`src/rtl/real_accum_stage.sv`:
```
// rtl/real_accum_stage.sv - windowed fixed-point accumulator between two svreal formats
// Optional saturating narrow() with sat_flag output: define SVREAL_ACCUM_SAT_EN.
module real_accum_stage #(
  parameter int in_width     = 16,
  parameter int in_exponent  = -8,
  parameter int out_width    = 18,
  parameter int out_exponent = -10,
  parameter int N            = 4
) (
  input  logic                     clk,
  input  logic                     rst_n,
  input  logic [in_width-1:0]      in,
  input  logic                     in_valid,
  output logic                     in_ready,
  input  logic                     clear,
  output logic [out_width-1:0]     out,
  output logic                     out_valid,
  input  logic                     out_ready,
  output logic [$clog2(N+1)-1:0]   count
`ifdef SVREAL_ACCUM_SAT_EN
  ,
  output logic                     sat_flag
`endif
);

  localparam int CW  = $clog2(N + 1);
  localparam int AW  = out_width + $clog2(N) + 1;
  localparam int SHL = (in_exponent >= out_exponent) ? (in_exponent - out_exponent) : 0;
  localparam int SHR = (in_exponent >= out_exponent) ? 0 : (out_exponent - in_exponent);
  localparam int EW  = (in_width > AW) ? in_width : AW;

  localparam logic [0:0] ST_ACC  = 1'b0;
  localparam logic [0:0] ST_HOLD = 1'b1;

  logic [0:0]               state;
  logic signed [AW-1:0]     acc;
  logic signed [EW-1:0]     in_ext;
  logic signed [AW-1:0]     aligned;
  logic signed [AW-1:0]     sum;
  logic [out_width-1:0]     narrowed;
  logic                     accept;
  logic                     last;

  assign in_ready = (state == ST_ACC) && !clear;
  assign accept   = in_valid && in_ready;
  assign last     = (count == CW'(N - 1));

  // Arithmetic shifts keep the sign, so a right shift floors toward -inf.
  assign in_ext  = EW'(signed'(in));
  assign aligned = AW'((in_ext <<< SHL) >>> SHR);
  assign sum     = acc + aligned;

`ifdef SVREAL_ACCUM_SAT_EN
  localparam logic signed [AW-1:0] SAT_MAX = {{(AW - out_width + 1){1'b0}}, {(out_width - 1){1'b1}}};
  localparam logic signed [AW-1:0] SAT_MIN = {{(AW - out_width + 1){1'b1}}, {(out_width - 1){1'b0}}};

  logic sat_hi;
  logic sat_lo;

  assign sat_hi = (sum > SAT_MAX);
  assign sat_lo = (sum < SAT_MIN);

  always_comb begin
    narrowed = sum[out_width-1:0];
    if (sat_hi) begin
      narrowed = SAT_MAX[out_width-1:0];
    end else if (sat_lo) begin
      narrowed = SAT_MIN[out_width-1:0];
    end
  end
`else
  assign narrowed = sum[out_width-1:0];
`endif

  always_ff @(posedge clk or negedge rst_n) begin
    if (!rst_n) begin
      state     <= ST_ACC;
      acc       <= '0;
      count     <= '0;
      out       <= '0;
      out_valid <= 1'b0;
`ifdef SVREAL_ACCUM_SAT_EN
      sat_flag  <= 1'b0;
`endif
    end else begin
      case (state)
        ST_ACC: begin
          if (clear) begin
            acc   <= '0;
            count <= '0;
          end else if (accept) begin
            if (last) begin
              out       <= narrowed;
              out_valid <= 1'b1;
              acc       <= '0;
              count     <= '0;
              state     <= ST_HOLD;
`ifdef SVREAL_ACCUM_SAT_EN
              sat_flag  <= sat_hi || sat_lo;
`endif
            end else begin
              acc   <= sum;
              count <= count + 1'b1;
            end
          end
        end
        default: begin
          // The completed sum stays put until taken; clear and inputs are ignored here.
          if (out_ready) begin
            out_valid <= 1'b0;
            state     <= ST_ACC;
`ifdef SVREAL_ACCUM_SAT_EN
            sat_flag  <= 1'b0;
`endif
          end
        end
      endcase
    end
  end

endmodule

```
`config.mk`:
```
export PLATFORM = asap7
export DESIGN_NAME = real_accum_stage
export DESIGN_NICKNAME = d
export VERILOG_FILES = /design/src/rtl/real_accum_stage.sv
export SDC_FILE = /design/constraint.sdc
export NUM_CORES = 1
export LEC_CHECK = 0
export ABC_AREA = 1
export BUFFER_PORTS_ARGS = -buffer_cell BUFx2_ASAP7_75t_R
export CAP_MARGIN = 20
export CORE_MARGIN = 1
export CORE_UTILIZATION = 45
export CORNER = WC
export DETAILED_ROUTE_END_ITERATION = 10
export PLACE_DENSITY = 0.62
export SLEW_MARGIN = 10
export SYNTH_ARGS = -nofsm -noshare
export SYNTH_HDL_FRONTEND = slang
export SYNTH_SLANG_ARGS = --single-unit
```
`constraint.sdc`:
```
# times in ps, capacitances in fF
create_clock -name clk -period 490 [get_ports clk]
set_input_delay 49 -clock clk [delete_from_list [all_inputs] [get_ports clk]]
set_output_delay 49 -clock clk [all_outputs]
set_load 1 [all_outputs]
```
==> results of run 1 <==
-- logic make-up (layout without fill, tap and decap cells) --
kind of cell    after synthesis  after routing  share of synthesized area
simple gates                113            113                      0.241
other cells                   2             39                    0.00192
flops                        37             37                      0.308
buf+inv                      81            127                     0.0893
compound gates               88             88                      0.224
fa+ha+maj                     1              1                    0.00448
xor+xnor                     37             37                      0.132
-- state kept, by name, indices dropped and copies added, names as in the netlist --
signal / flops
out: 16
acc: 16
count: 3
state: 1
out_valid: 1
-- stage by stage --
stage                     instance area [um^2]   util  total power, uW  hold WS, ps
after floorplan                           47.2      -              337         20.8
after global placement                    51.8  0.534              384         71.3
after detailed placement                  51.8  0.534              385         71.4
after CTS                                 52.7  0.542              424         3.77
after global routing                      52.7  0.542              442         2.92
final                                     52.7  0.542              422         2.90
-- power breakdown --
group / switching [uW] / total, uW / internal (uW)
Sequential: 22.2 / 126 / 104
Combinational: 144 / 257 / 112
Clock: 27.8 / 38.8 / 11.0
Total: 195 / 422 / 227
-- path summary, 6_finish.rpt --
check / cells after the start / end / slack (ps) / from
min in group asynchronous: 2 / acc[15] / 15 / rst_n
worst min-delay path: 3 / count[2] / 3 / clear
worst max-delay path: 12 / acc[14] / 34 / acc[2]
max in group asynchronous: 3 / acc[6] / 336 / rst_n
worst max register to register: 12 / acc[14] / 34 / acc[2]
worst min register to register: 1 / out_valid / 86 / out_valid
-- cell usage in the layout, fill, tap and decap left out, drive strengths merged, types with 4 or more instances in the layout --
cell type / count
AOI21: 33
NAND2: 46
NOR2: 48
BUF: 53
OAI21: 29
TIEHI: 37
NAND3: 5
AO32: 4
INV: 74
AND2: 10
AO21: 11
DFFASRHQN: 37
XOR2: 22
XNOR2: 15
-- layer usage --
layer	global-route usage	up-vias	share of wire
M1	-	1221	-
M2	0.198	1722	0.44
M3	0.139	156	0.44
M4	0.0201	33	0.091
M5	0.0182	0	0.028
M6	0	0	0
M7	0	-	0
-- cell type report --
cell class | instances | share of cell area
Inverter | 71 | 0.0623
Clock buffer | 5 | 0.00692
Tap cell | 72 | 0.0399
Tie cell | 39 | 0.0324
Sequential cell | 37 | 0.266
Multi-Input combinational cell | 239 | 0.520
Clock inverter | 3 | 0.00498
Timing Repair Buffer | 48 | 0.0678
-- repair_timing --
item,CTS,global route
resized for setup,0,0
endpoints found under the hold margin,13,0
hold buffers,3,0
-- worst max-delay path: stages (launching register included) --
cell and delay [ps]:
DFFASRHQNx1 104, INVx1 25, NAND2x1 26, INVx1 22, FAx1 32, INVx1 38, NAND2x1 30, AOI21x1 35
NAND3x2 31, INVx1 19, OAI21x1 20, NAND2x1 22, OAI21x1 20
==> metrics.log, run 1 <==
[metrics] number of instances in the placed design: approximately 500
[metrics] footprint of the multi-input gates: about 27 um^2
[metrics] CTS H-tree lvls: 2
[metrics] Unique masters post-synth: 34
[metrics] post-layout worst setup margin: approximately 34 ps
[metrics] Slew Limit Headroom: 0.318
[metrics] hpwl dp: roughly 730 um
[metrics] critical path endpoint category: flip-flop
[metrics] Final setup viols: 0
[metrics] fraction of synthesized cell area taken by the top area cell type: 0.308
[metrics] Final Wtd Congestion: approximately 0.54
[metrics] biggest area contributors in the synthesized netlist: DFFASRHQNx1 (31%), NOR2x1 (8.5%), AOI21x1 (8.5%)
[metrics] routed wl M3: between 300 and 400 um
[metrics] number of max-slew violations in the final report: 0
[metrics] most frequent cells after synthesis: INVx1 (60), NOR2x1 (44), NAND2x1 (42)
[metrics] pin count of the biggest net entering global routing: 33
[metrics] number of vias in the routed layout: 3132
[metrics] cell area after technology mapping: between 40 and 50 um^2
[metrics] Sequential cell area: about 14 um^2
[metrics] fmax: 2190 MHz
[metrics] fraction of layout instances using a drive strength above 1: 0.278
[metrics] fin crit share: 0.930
[metrics] final wirelength: a little under 900 um
[metrics] die extent in x: roughly 12 um
[metrics] CTS tree: done
[metrics] Worst Path Class, Setup: flip-flop to flip-flop
[metrics] DIE AREA: between 100 and 150 um^2
[metrics] WL M4: around 80 um
[metrics] Worst Tran Pin Value: 218 ps
[metrics] status: completed
[metrics] flip-flop and latch count after synthesis: 37
[metrics] synth warn: 1
[metrics] DRC violation total after the first TritonRoute iteration: 37
[metrics] pwr dens: 8010 mW/mm^2
[metrics] mean number of vias per cell: approximately 6
[metrics] length of the first detailed-routing pass in iterations: 3
[metrics] clock transition time at the flip-flop clock pins of the worst setup and hold paths: roughly 65 ps
[metrics] number of placed I/O pins: 44
[metrics] area added between synthesis and finish: 15.7%
[metrics] sum of negative setup slack: 0 ps
[metrics] average wire per standard cell: 1.71 um
[metrics] Die H: 12.1 um
[metrics] Core ar.: 97.1 um^2
[metrics] number of nets in the layout: roughly 460
[metrics] min cycle time layout: between 400 and 500 ps
[metrics] cell type contributing the most total cell area after synthesis: DFFASRHQNx1
[metrics] antenna-violating nets left: 0
[metrics] number of clock sinks: 37
[metrics] Critical Path Source Type: flip-flop
[metrics] total leakage power: ~0.5 uW
[metrics] fraction of registers with async set or reset after synthesis: 1.00
[metrics] Row Count: 36
[metrics] drt drc: 0
[metrics] CTS Root Cell: BUFx2
[metrics] main flop type after synthesis: DFFASRHQNx1
[metrics] total gr overflow: 0
[metrics] maximum clock path buffer count: 2
[metrics] initial standard-cell utilization of the core: 0.469
[metrics] share of synthesized area occupied by flip-flops and latches: 0.308
[metrics] Min-Delay Path Class: input pin to flip-flop
[metrics] number of inserted diodes: 0
[metrics] Post-Synthesis Mean Instance Area: 0.127 um^2
[metrics] total routing usage reported by global routing: 0.0766
[metrics] worst setup slack after placement: ~47 ps
[metrics] Worst Skew: 9.54 ps
[metrics] filler instances: 577
[metrics] IR drop worst, VDD: 2620 uV
[metrics] CP Data Arrival Time: 508 ps
[metrics] CTS buffer count: 5
[metrics] largest fanout on the critical path: 3
[metrics] Crit path required time: 543 ps
[metrics] worst skew pair latency: 84 ps
[metrics] maxcap violations: 0
[metrics] Final Non-Filler Cells: 514
[metrics] buffer count from post-CTS setup fixing: 0
[metrics] vias in the first global route: between 2000 and 3000
[metrics] most instantiated library cell after synthesis: INVx1
[metrics] setup repair after global routing missed its margin: false
[metrics] M2 wire length: 387 um
[metrics] post-synthesis cell count: 359
[metrics] Fin. Hold Viols: 0
[metrics] count of input and output buffers: roughly 40
[metrics] first-pass GRT wire length: between 1 and 1.5 mm
Power figures use the tool's default switching activity.
==> run 2, diff against run 1 <==
- SETUP_SLACK_MARGIN: unset -> 50.0
==> metrics.log, run 2 (synthesized netlist as in run 1, its figures left out) <==
[metrics] CP dominant cell by count: INVx1 (unchanged)
[metrics] CTS tree: done (unchanged)
[metrics] number of placed I/O pins: 44 (unchanged)
[metrics] initial standard-cell utilization of the core: 0.469 (unchanged)
[metrics] die extent in x: 12.1 um (unchanged)
[metrics] total gr overflow: 0 (unchanged)
[metrics] Final Wtd Congestion: 0.538 (unchanged)
[metrics] number of max-slew violations in the final report: 0 (unchanged)
[metrics] Fin. Hold Viols: 0 (unchanged)
[metrics] Worst Tran Pin Value: 221 ps (was 218 ps)
[metrics] average wire per standard cell: 1.69 um (was 1.71 um)
[metrics] number of nets in the layout: 478 (was 463)
[metrics] cell family with the largest share of critical-path delay: buffers and inverters (was simple AND/OR/NAND/NOR gates)
[metrics] pwr dens: 8030 mW/mm^2 (was 8010 mW/mm^2)
[metrics] setup repair after global routing missed its margin: true (was false)
[metrics] DRC violation total after the first TritonRoute iteration: 39 (was 37)
[metrics] Crit path required time: 555 ps (was 543 ps)
[metrics] footprint of the multi-input gates: 27.4 um^2 (about the same)
[metrics] vias in the first global route: 3001 (was 2979)
[metrics] critical path endpoint category: flip-flop (unchanged)
[metrics] antenna-violating nets left: 0 (unchanged)
[metrics] maximum clock path buffer count: 2 (unchanged)
[metrics] CTS H-tree lvls: 2 (unchanged)
[metrics] Worst Skew: 9.30 ps (was 9.54 ps)
[metrics] largest fanout on the critical path: 3 (unchanged)
[metrics] drt drc: 0 (unchanged)
[metrics] sum of negative setup slack: 0 ps (unchanged)
[metrics] critical path's largest stage delay: 100 ps (was 104 ps)
[metrics] fmax: 2270 MHz (was 2190 MHz)
[metrics] length of the first detailed-routing pass in iterations: 3 (unchanged)
[metrics] DIE AREA: 145 um^2 (unchanged)
[metrics] Worst Path Class, Setup: flip-flop to flip-flop (unchanged)
[metrics] first-pass GRT wire length: 1.45 mm (was 1.44 mm)
[metrics] count of input and output buffers: 41 (unchanged)
[metrics] maxcap violations: 0 (unchanged)
[metrics] clock transition time at the flip-flop clock pins of the worst setup and hold paths: 65 ps (about the same)
[metrics] Slew Limit Headroom: 0.308 (was 0.318)
[metrics] Final setup viols: 0 (unchanged)
[metrics] min cycle time layout: 441 ps (was 456 ps)
[metrics] number of inserted diodes: 0 (unchanged)
[metrics] filler instances: 587 (was 577)
[metrics] number of clock sinks: 37 (unchanged)
[metrics] CP cell instances: INVx1 > NAND2x1 > INVx1 > FAx1 > INVx1 > NAND2x1 > AOI21x1 > BUFx2 > XOR2x2 > AO32x1 (was INVx1 > NAND2x1 > INVx1 > FAx1 > INVx1 > NAND2x1 > AOI21x1 > NAND3x2 > INVx1 > OAI21x1 > NAND2x1 > OAI21x1)
[metrics] hpwl dp: 725 um (unchanged)
[metrics] Final Non-Filler Cells: 529 (was 514)
[metrics] pin count of the biggest net entering global routing: 33 (unchanged)
[metrics] mean number of vias per cell: 6.01 (was 6.09)
[metrics] Row Count: 36 (unchanged)
[metrics] CP Data Arrival Time: 506 ps (was 508 ps)
[metrics] Sequential cell area: 14.0 um^2 (unchanged)
[metrics] CTS buffer count: 5 (unchanged)
[metrics] fin crit share: 0.900 (was 0.930)
[metrics] final wirelength: 894 um (was 881 um)
[metrics] Critical Path Source Type: flip-flop (unchanged)
[metrics] total design power: 433 uW (was 422 uW)
[metrics] status: completed (unchanged)
[metrics] most frequent cells in the layout: BUFx2 (61), INVx1 (59), NOR2x1 (43), NAND2x1 (42) (was INVx1 (60), BUFx2 (52), NOR2x1 (44), NAND2x1 (42))
[metrics] CTS Root Cell: BUFx2 (unchanged)
[metrics] number of vias in the routed layout: 3179 (was 3132)
[metrics] number of instances in the placed design: 503 (unchanged)
[metrics] worst skew pair latency: 84 ps (about the same)
[metrics] Min-Delay Path Class: input pin to flip-flop (unchanged)
[metrics] Core ar.: 97.1 um^2 (unchanged)
[metrics] total leakage power: 0.516 uW (was 0.490 uW)
[metrics] fraction of layout instances using a drive strength above 1: 0.306 (was 0.278)
[metrics] Die H: 12.1 um (unchanged)
[metrics] total routing usage reported by global routing: 0.0769 (was 0.0766)
[metrics] Regs by FF count: acc: 16 flops, out: 16 flops, count: 3 flops (unchanged)
[metrics] combined buffer and inverter count along the critical path: 4 (unchanged)
[metrics] commonest non-fill, non-tap cell in the layout: BUFx2 (was INVx1)
[metrics] area added between synthesis and finish: 18.4% (was 15.7%)
[metrics] IR drop worst, VDD: 2650 uV (was 2620 uV)
[metrics] crit path max-delay cell type: DFFASRHQNx1 (unchanged)
-- run 2: cell types whose count changed in the layout (fill, tap and decap cells not counted), sizes merged --
cell / previous run / this run
BUF: 53 / 68
-- run 2: worst reg2reg max path: stages (launching register included) --
cell and delay, ps:
DFFASRHQNx1 100, INVx1 23, NAND2x1 22, INVx1 20, FAx1 31, INVx1 36, NAND2x1 30, AOI21x1 33
BUFx2 41, XOR2x2 50, AO32x1 36
-- run 2: metrics by stage --
stage           util  hold WS (ps)  setup slack [ps]  area [um^2]
2_1_floorplan      -          20.8              63.7         47.2
3_3_place_gp   0.534          71.3              53.1         51.8
3_5_place_dp   0.534          71.4              47.1         51.8
4_1_cts        0.545          3.77              48.2         52.9
5_1_grt        0.555          2.92              28.9         53.9
6_report       0.555          4.37              49.2         53.9
-- run 2: layer usage --
layer	up-vias	global-route usage	routed length, um
M6	0	0	0
M4	30	0.0201	75
M1	1250	-	-
M7	-	0	0
M2	1754	0.199	393
M5	0	0.0188	26
M3	145	0.140	398
-- run 2: final timing paths --
| path | endpoint | slack, ps | cells past startpoint | start |
|---|---|---|---|---|
| min in group asynchronous | acc[15] | 16 | 2 | rst_n |
| setup / recovery | acc[6] | 49 | 10 | acc[2] |
| hold reg to reg | out_valid | 85 | 1 | out_valid |
| hold / removal | count[2] | 4 | 3 | clear |
| max in group asynchronous | acc[17] | 331 | 3 | rst_n |
| setup reg to reg | acc[6] | 49 | 10 | acc[2] |
-- run 2: where the power goes --
group | internal, uW | switching [uW] | leakage [uW]
registers | 104 | 21.0 | 0.0822
clock network | 11.0 | 27.8 | 0.00896
logic | 120 | 149 | 0.424
-- run 2: final cells by class --
type,instances,share of cell area
clock buffers,5,0.00676
clock inverters,3,0.00487
inverters,71,0.0611
multi-input cells,239,0.509
flip-flops and latches,37,0.260
well taps,72,0.0389
tie cells,39,0.0316
repair buffers,63,0.0881
-- run 2: what timing repair did --
item                                    CTS  global route
endpoints found under the hold margin    13             0
endpoints found under the setup margin    7            15
resized for setup                         1             1
setup buffers                             3            12
hold buffers                              3             0
pin swaps                                 5            17
==> run 3, diff against run 2 <==
- GPL_TIMING_DRIVEN: unset -> 0
- MAX_ROUTING_LAYER: unset -> M5
==> metrics.log, run 3 (synthesized netlist as in run 1, its figures left out) <==
[metrics] status: completed (unchanged)
[metrics] Regs by FF count: acc: 16 flops, out: 16 flops, count: 3 flops (unchanged)
[metrics] CTS Root Cell: BUFx2 (unchanged)
[metrics] first-pass GRT wire length: 1.39 mm (was 1.45 mm)
[metrics] hpwl dp: 700 um (was 725 um)
[metrics] routed wl M3: 392 um (was 398 um)
[metrics] final wirelength: 868 um (was 894 um)
[metrics] number of vias in the routed layout: 3149 (was 3179)
[metrics] CTS H-tree lvls: 2 (unchanged)
[metrics] Die H: 12.1 um (unchanged)
[metrics] number of inserted diodes: 0 (unchanged)
[metrics] total routing usage reported by global routing: 0.0963 (was 0.0769)
[metrics] Worst Skew: 10.5 ps (was 9.30 ps)
[metrics] mean number of vias per cell: 5.88 (was 6.01)
[metrics] fmax: 2270 MHz (about the same)
[metrics] post-layout worst setup margin: 48.7 ps (was 49.2 ps)
[metrics] length of the first detailed-routing pass in iterations: 3 (unchanged)
[metrics] most frequent cells in the layout: BUFx2 (67), INVx1 (59), NOR2x1 (44), NAND2x1 (42) (was BUFx2 (61), INVx1 (59), NOR2x1 (43), NAND2x1 (42))
[metrics] DRC violation total after the first TritonRoute iteration: 28 (was 39)
[metrics] DIE AREA: 145 um^2 (unchanged)
[metrics] crit path max-delay cell type: DFFASRHQNx1 (unchanged)
[metrics] fin crit share: 0.901 (was 0.900)
[metrics] clock transition time at the flip-flop clock pins of the worst setup and hold paths: 66 ps (was 65 ps)
[metrics] Fin. Hold Viols: 0 (unchanged)
[metrics] IR drop worst, VDD: 2540 uV (was 2650 uV)
[metrics] average wire per standard cell: 1.62 um (was 1.69 um)
[metrics] fraction of layout instances using a drive strength above 1: 0.315 (was 0.306)
[metrics] CTS buffer count: 5 (unchanged)
[metrics] antenna-violating nets left: 0 (unchanged)
[metrics] number of max-slew violations in the final report: 0 (unchanged)
[metrics] initial standard-cell utilization of the core: 0.469 (unchanged)
[metrics] CP Data Arrival Time: 496 ps (was 506 ps)
[metrics] filler instances: 564 (was 587)
[metrics] CTS tree: done (unchanged)
[metrics] worst skew pair latency: 84 ps (about the same)
[metrics] Worst Path Class, Setup: flip-flop to flip-flop (unchanged)
[metrics] critical path endpoint category: flip-flop (unchanged)
[metrics] sum of negative setup slack: 0 ps (unchanged)
[metrics] Slew Limit Headroom: 0.632 (was 0.308)
[metrics] Top Metal Used: M5 (unchanged)
[metrics] pwr dens: 7900 mW/mm^2 (was 8030 mW/mm^2)
[metrics] Core ar.: 97.1 um^2 (unchanged)
[metrics] number of nets in the layout: 485 (was 478)
[metrics] commonest non-fill, non-tap cell in the layout: BUFx2 (unchanged)
[metrics] worst setup slack after placement: 37.5 ps (was 47.1 ps)
[metrics] Final setup viols: 0 (unchanged)
[metrics] Worst Tran Pin Value: 118 ps (was 221 ps)
[metrics] Final Wtd Congestion: 0.590 (was 0.538)
[metrics] WL M4: 59 um (was 75 um)
[metrics] number of clock sinks: 37 (unchanged)
[metrics] largest fanout on the critical path: 3 (unchanged)
[metrics] Critical Path Source Type: flip-flop (unchanged)
[metrics] setup repair after global routing missed its margin: true (unchanged)
[metrics] area added between synthesis and finish: 19.8% (was 18.4%)
[metrics] count of input and output buffers: 41 (unchanged)
[metrics] combined buffer and inverter count along the critical path: 4 (unchanged)
[metrics] Crit path required time: 544 ps (was 555 ps)
[metrics] number of placed I/O pins: 44 (unchanged)
[metrics] min cycle time layout: 441 ps (about the same)
[metrics] die extent in x: 12.1 um (unchanged)
[metrics] vias in the first global route: 2864 (was 3001)
[metrics] maximum clock path buffer count: 2 (unchanged)
[metrics] maxcap violations: 0 (unchanged)
[metrics] pin count of the biggest net entering global routing: 38 (was 33)
[metrics] total leakage power: 0.530 uW (was 0.516 uW)
[metrics] CP cell instances: INVx1 > NAND2x1 > INVx1 > FAx1 > INVx1 > NAND2x1 > AOI21x1 > NAND3x2 > INVx2 > OAI21x1 > NAND2x1 > OAI21x1 (was INVx1 > NAND2x1 > INVx1 > FAx1 > INVx1 > NAND2x1 > AOI21x1 > BUFx2 > XOR2x2 > AO32x1)
[metrics] cell family with the largest share of critical-path delay: simple AND/OR/NAND/NOR gates (was buffers and inverters)
[metrics] M2 wire length: 394 um (was 393 um)
[metrics] Min-Delay Path Class: input pin to flip-flop (unchanged)
[metrics] drt drc: 0 (unchanged)
[metrics] critical path's largest stage delay: 99 ps (was 100 ps)
[metrics] Row Count: 36 (unchanged)
[metrics] total gr overflow: 0 (unchanged)
[metrics] setup slack of the worst register-to-register path: 49 ps (about the same)
run 3: cell count changes in the layout (fill, tap and decap cells not counted):
| cell | change |
|---|---|
| BUFx2 | +6 |
| BUFx12 | +1 |
| BUFx3 | -1 |
| BUFx4f | +1 |
| NOR2x1 | +1 |
| NOR2x2 | -1 |
run 3: timing repair:
action / 4_1_cts / 5_1_grt
cloned: 0 / 0
gates resized for setup: 1 / 0
setup buffers: 2 / 10
hold buffers: 2 / 3
pin swaps: 7 / 11
endpoints found under the hold margin: 2 / 8
endpoints found under the setup margin: 10 / 17
run 3: area by class of cell:
| cell class | count | area, um^2 | share of cell area |
|---|---|---|---|
| Multi-Input combinational cell | 239 | 27.4 | 0.501 |
| Sequential cell | 37 | 14.0 | 0.257 |
| Timing Repair Buffer | 60 | 4.67 | 0.0855 |
| Inverter | 71 | 3.30 | 0.0604 |
| Tap cell | 72 | 2.10 | 0.0385 |
| Tie cell | 39 | 1.71 | 0.0313 |
| Buffer | 10 | 0.787 | 0.0144 |
| Clock buffer | 5 | 0.365 | 0.00668 |
| Clock inverter | 3 | 0.262 | 0.00481 |
run 3: path summary, 6_finish.rpt:
check	start	endpoint	cells after the start
worst min-delay path	clear	count[2]	3
worst max-delay path	acc[2]	acc[14]	12
max in group asynchronous	rst_n	out[4]	4
worst min register to register	out_valid	out_valid	1
worst max register to register	acc[2]	acc[14]	12
min in group asynchronous	rst_n	acc[14]	4
run 3: worst reg2reg max path, stage by stage (launching register included):
cell and delay (ps):
DFFASRHQNx1 99, INVx1 22, NAND2x1 26, INVx1 21, FAx1 31, INVx1 35, NAND2x1 25, AOI21x1 33
NAND3x2 34, INVx2 15, OAI21x1 19, NAND2x1 27, OAI21x1 22
run 3: power by group:
group,total (uW),internal [uW],leakage (uW),switching [uW]
Combinational,268,121,0.438,147
Clock,38.7,11.0,0.00896,27.7
Sequential,125,104,0.0822,20.4
run 3: layer usage:
layer / track usage / vias up
M1: - / 1265
M6: - / 0
M3: 0.137 / 146
M2: 0.193 / 1711
M5: 0.0157 / 0
M4: 0.0155 / 27
M7: - / -
run 3: stage by stage:
step | area, um^2 | hold slack [ps] | power [uW] | utilization | cells
2_1_floorplan | 47.2 | 20.8 | 337 | - | 396
3_3_place_gp | 52.3 | 70.7 | 385 | 0.538 | 509
3_5_place_dp | 52.3 | 71.4 | 387 | 0.538 | 509
4_1_cts | 53.2 | 6.49 | 427 | 0.548 | 521
5_1_grt | 54.6 | 5.38 | 452 | 0.562 | 536
6_report | 54.6 | 8.49 | 431 | 0.562 | 536
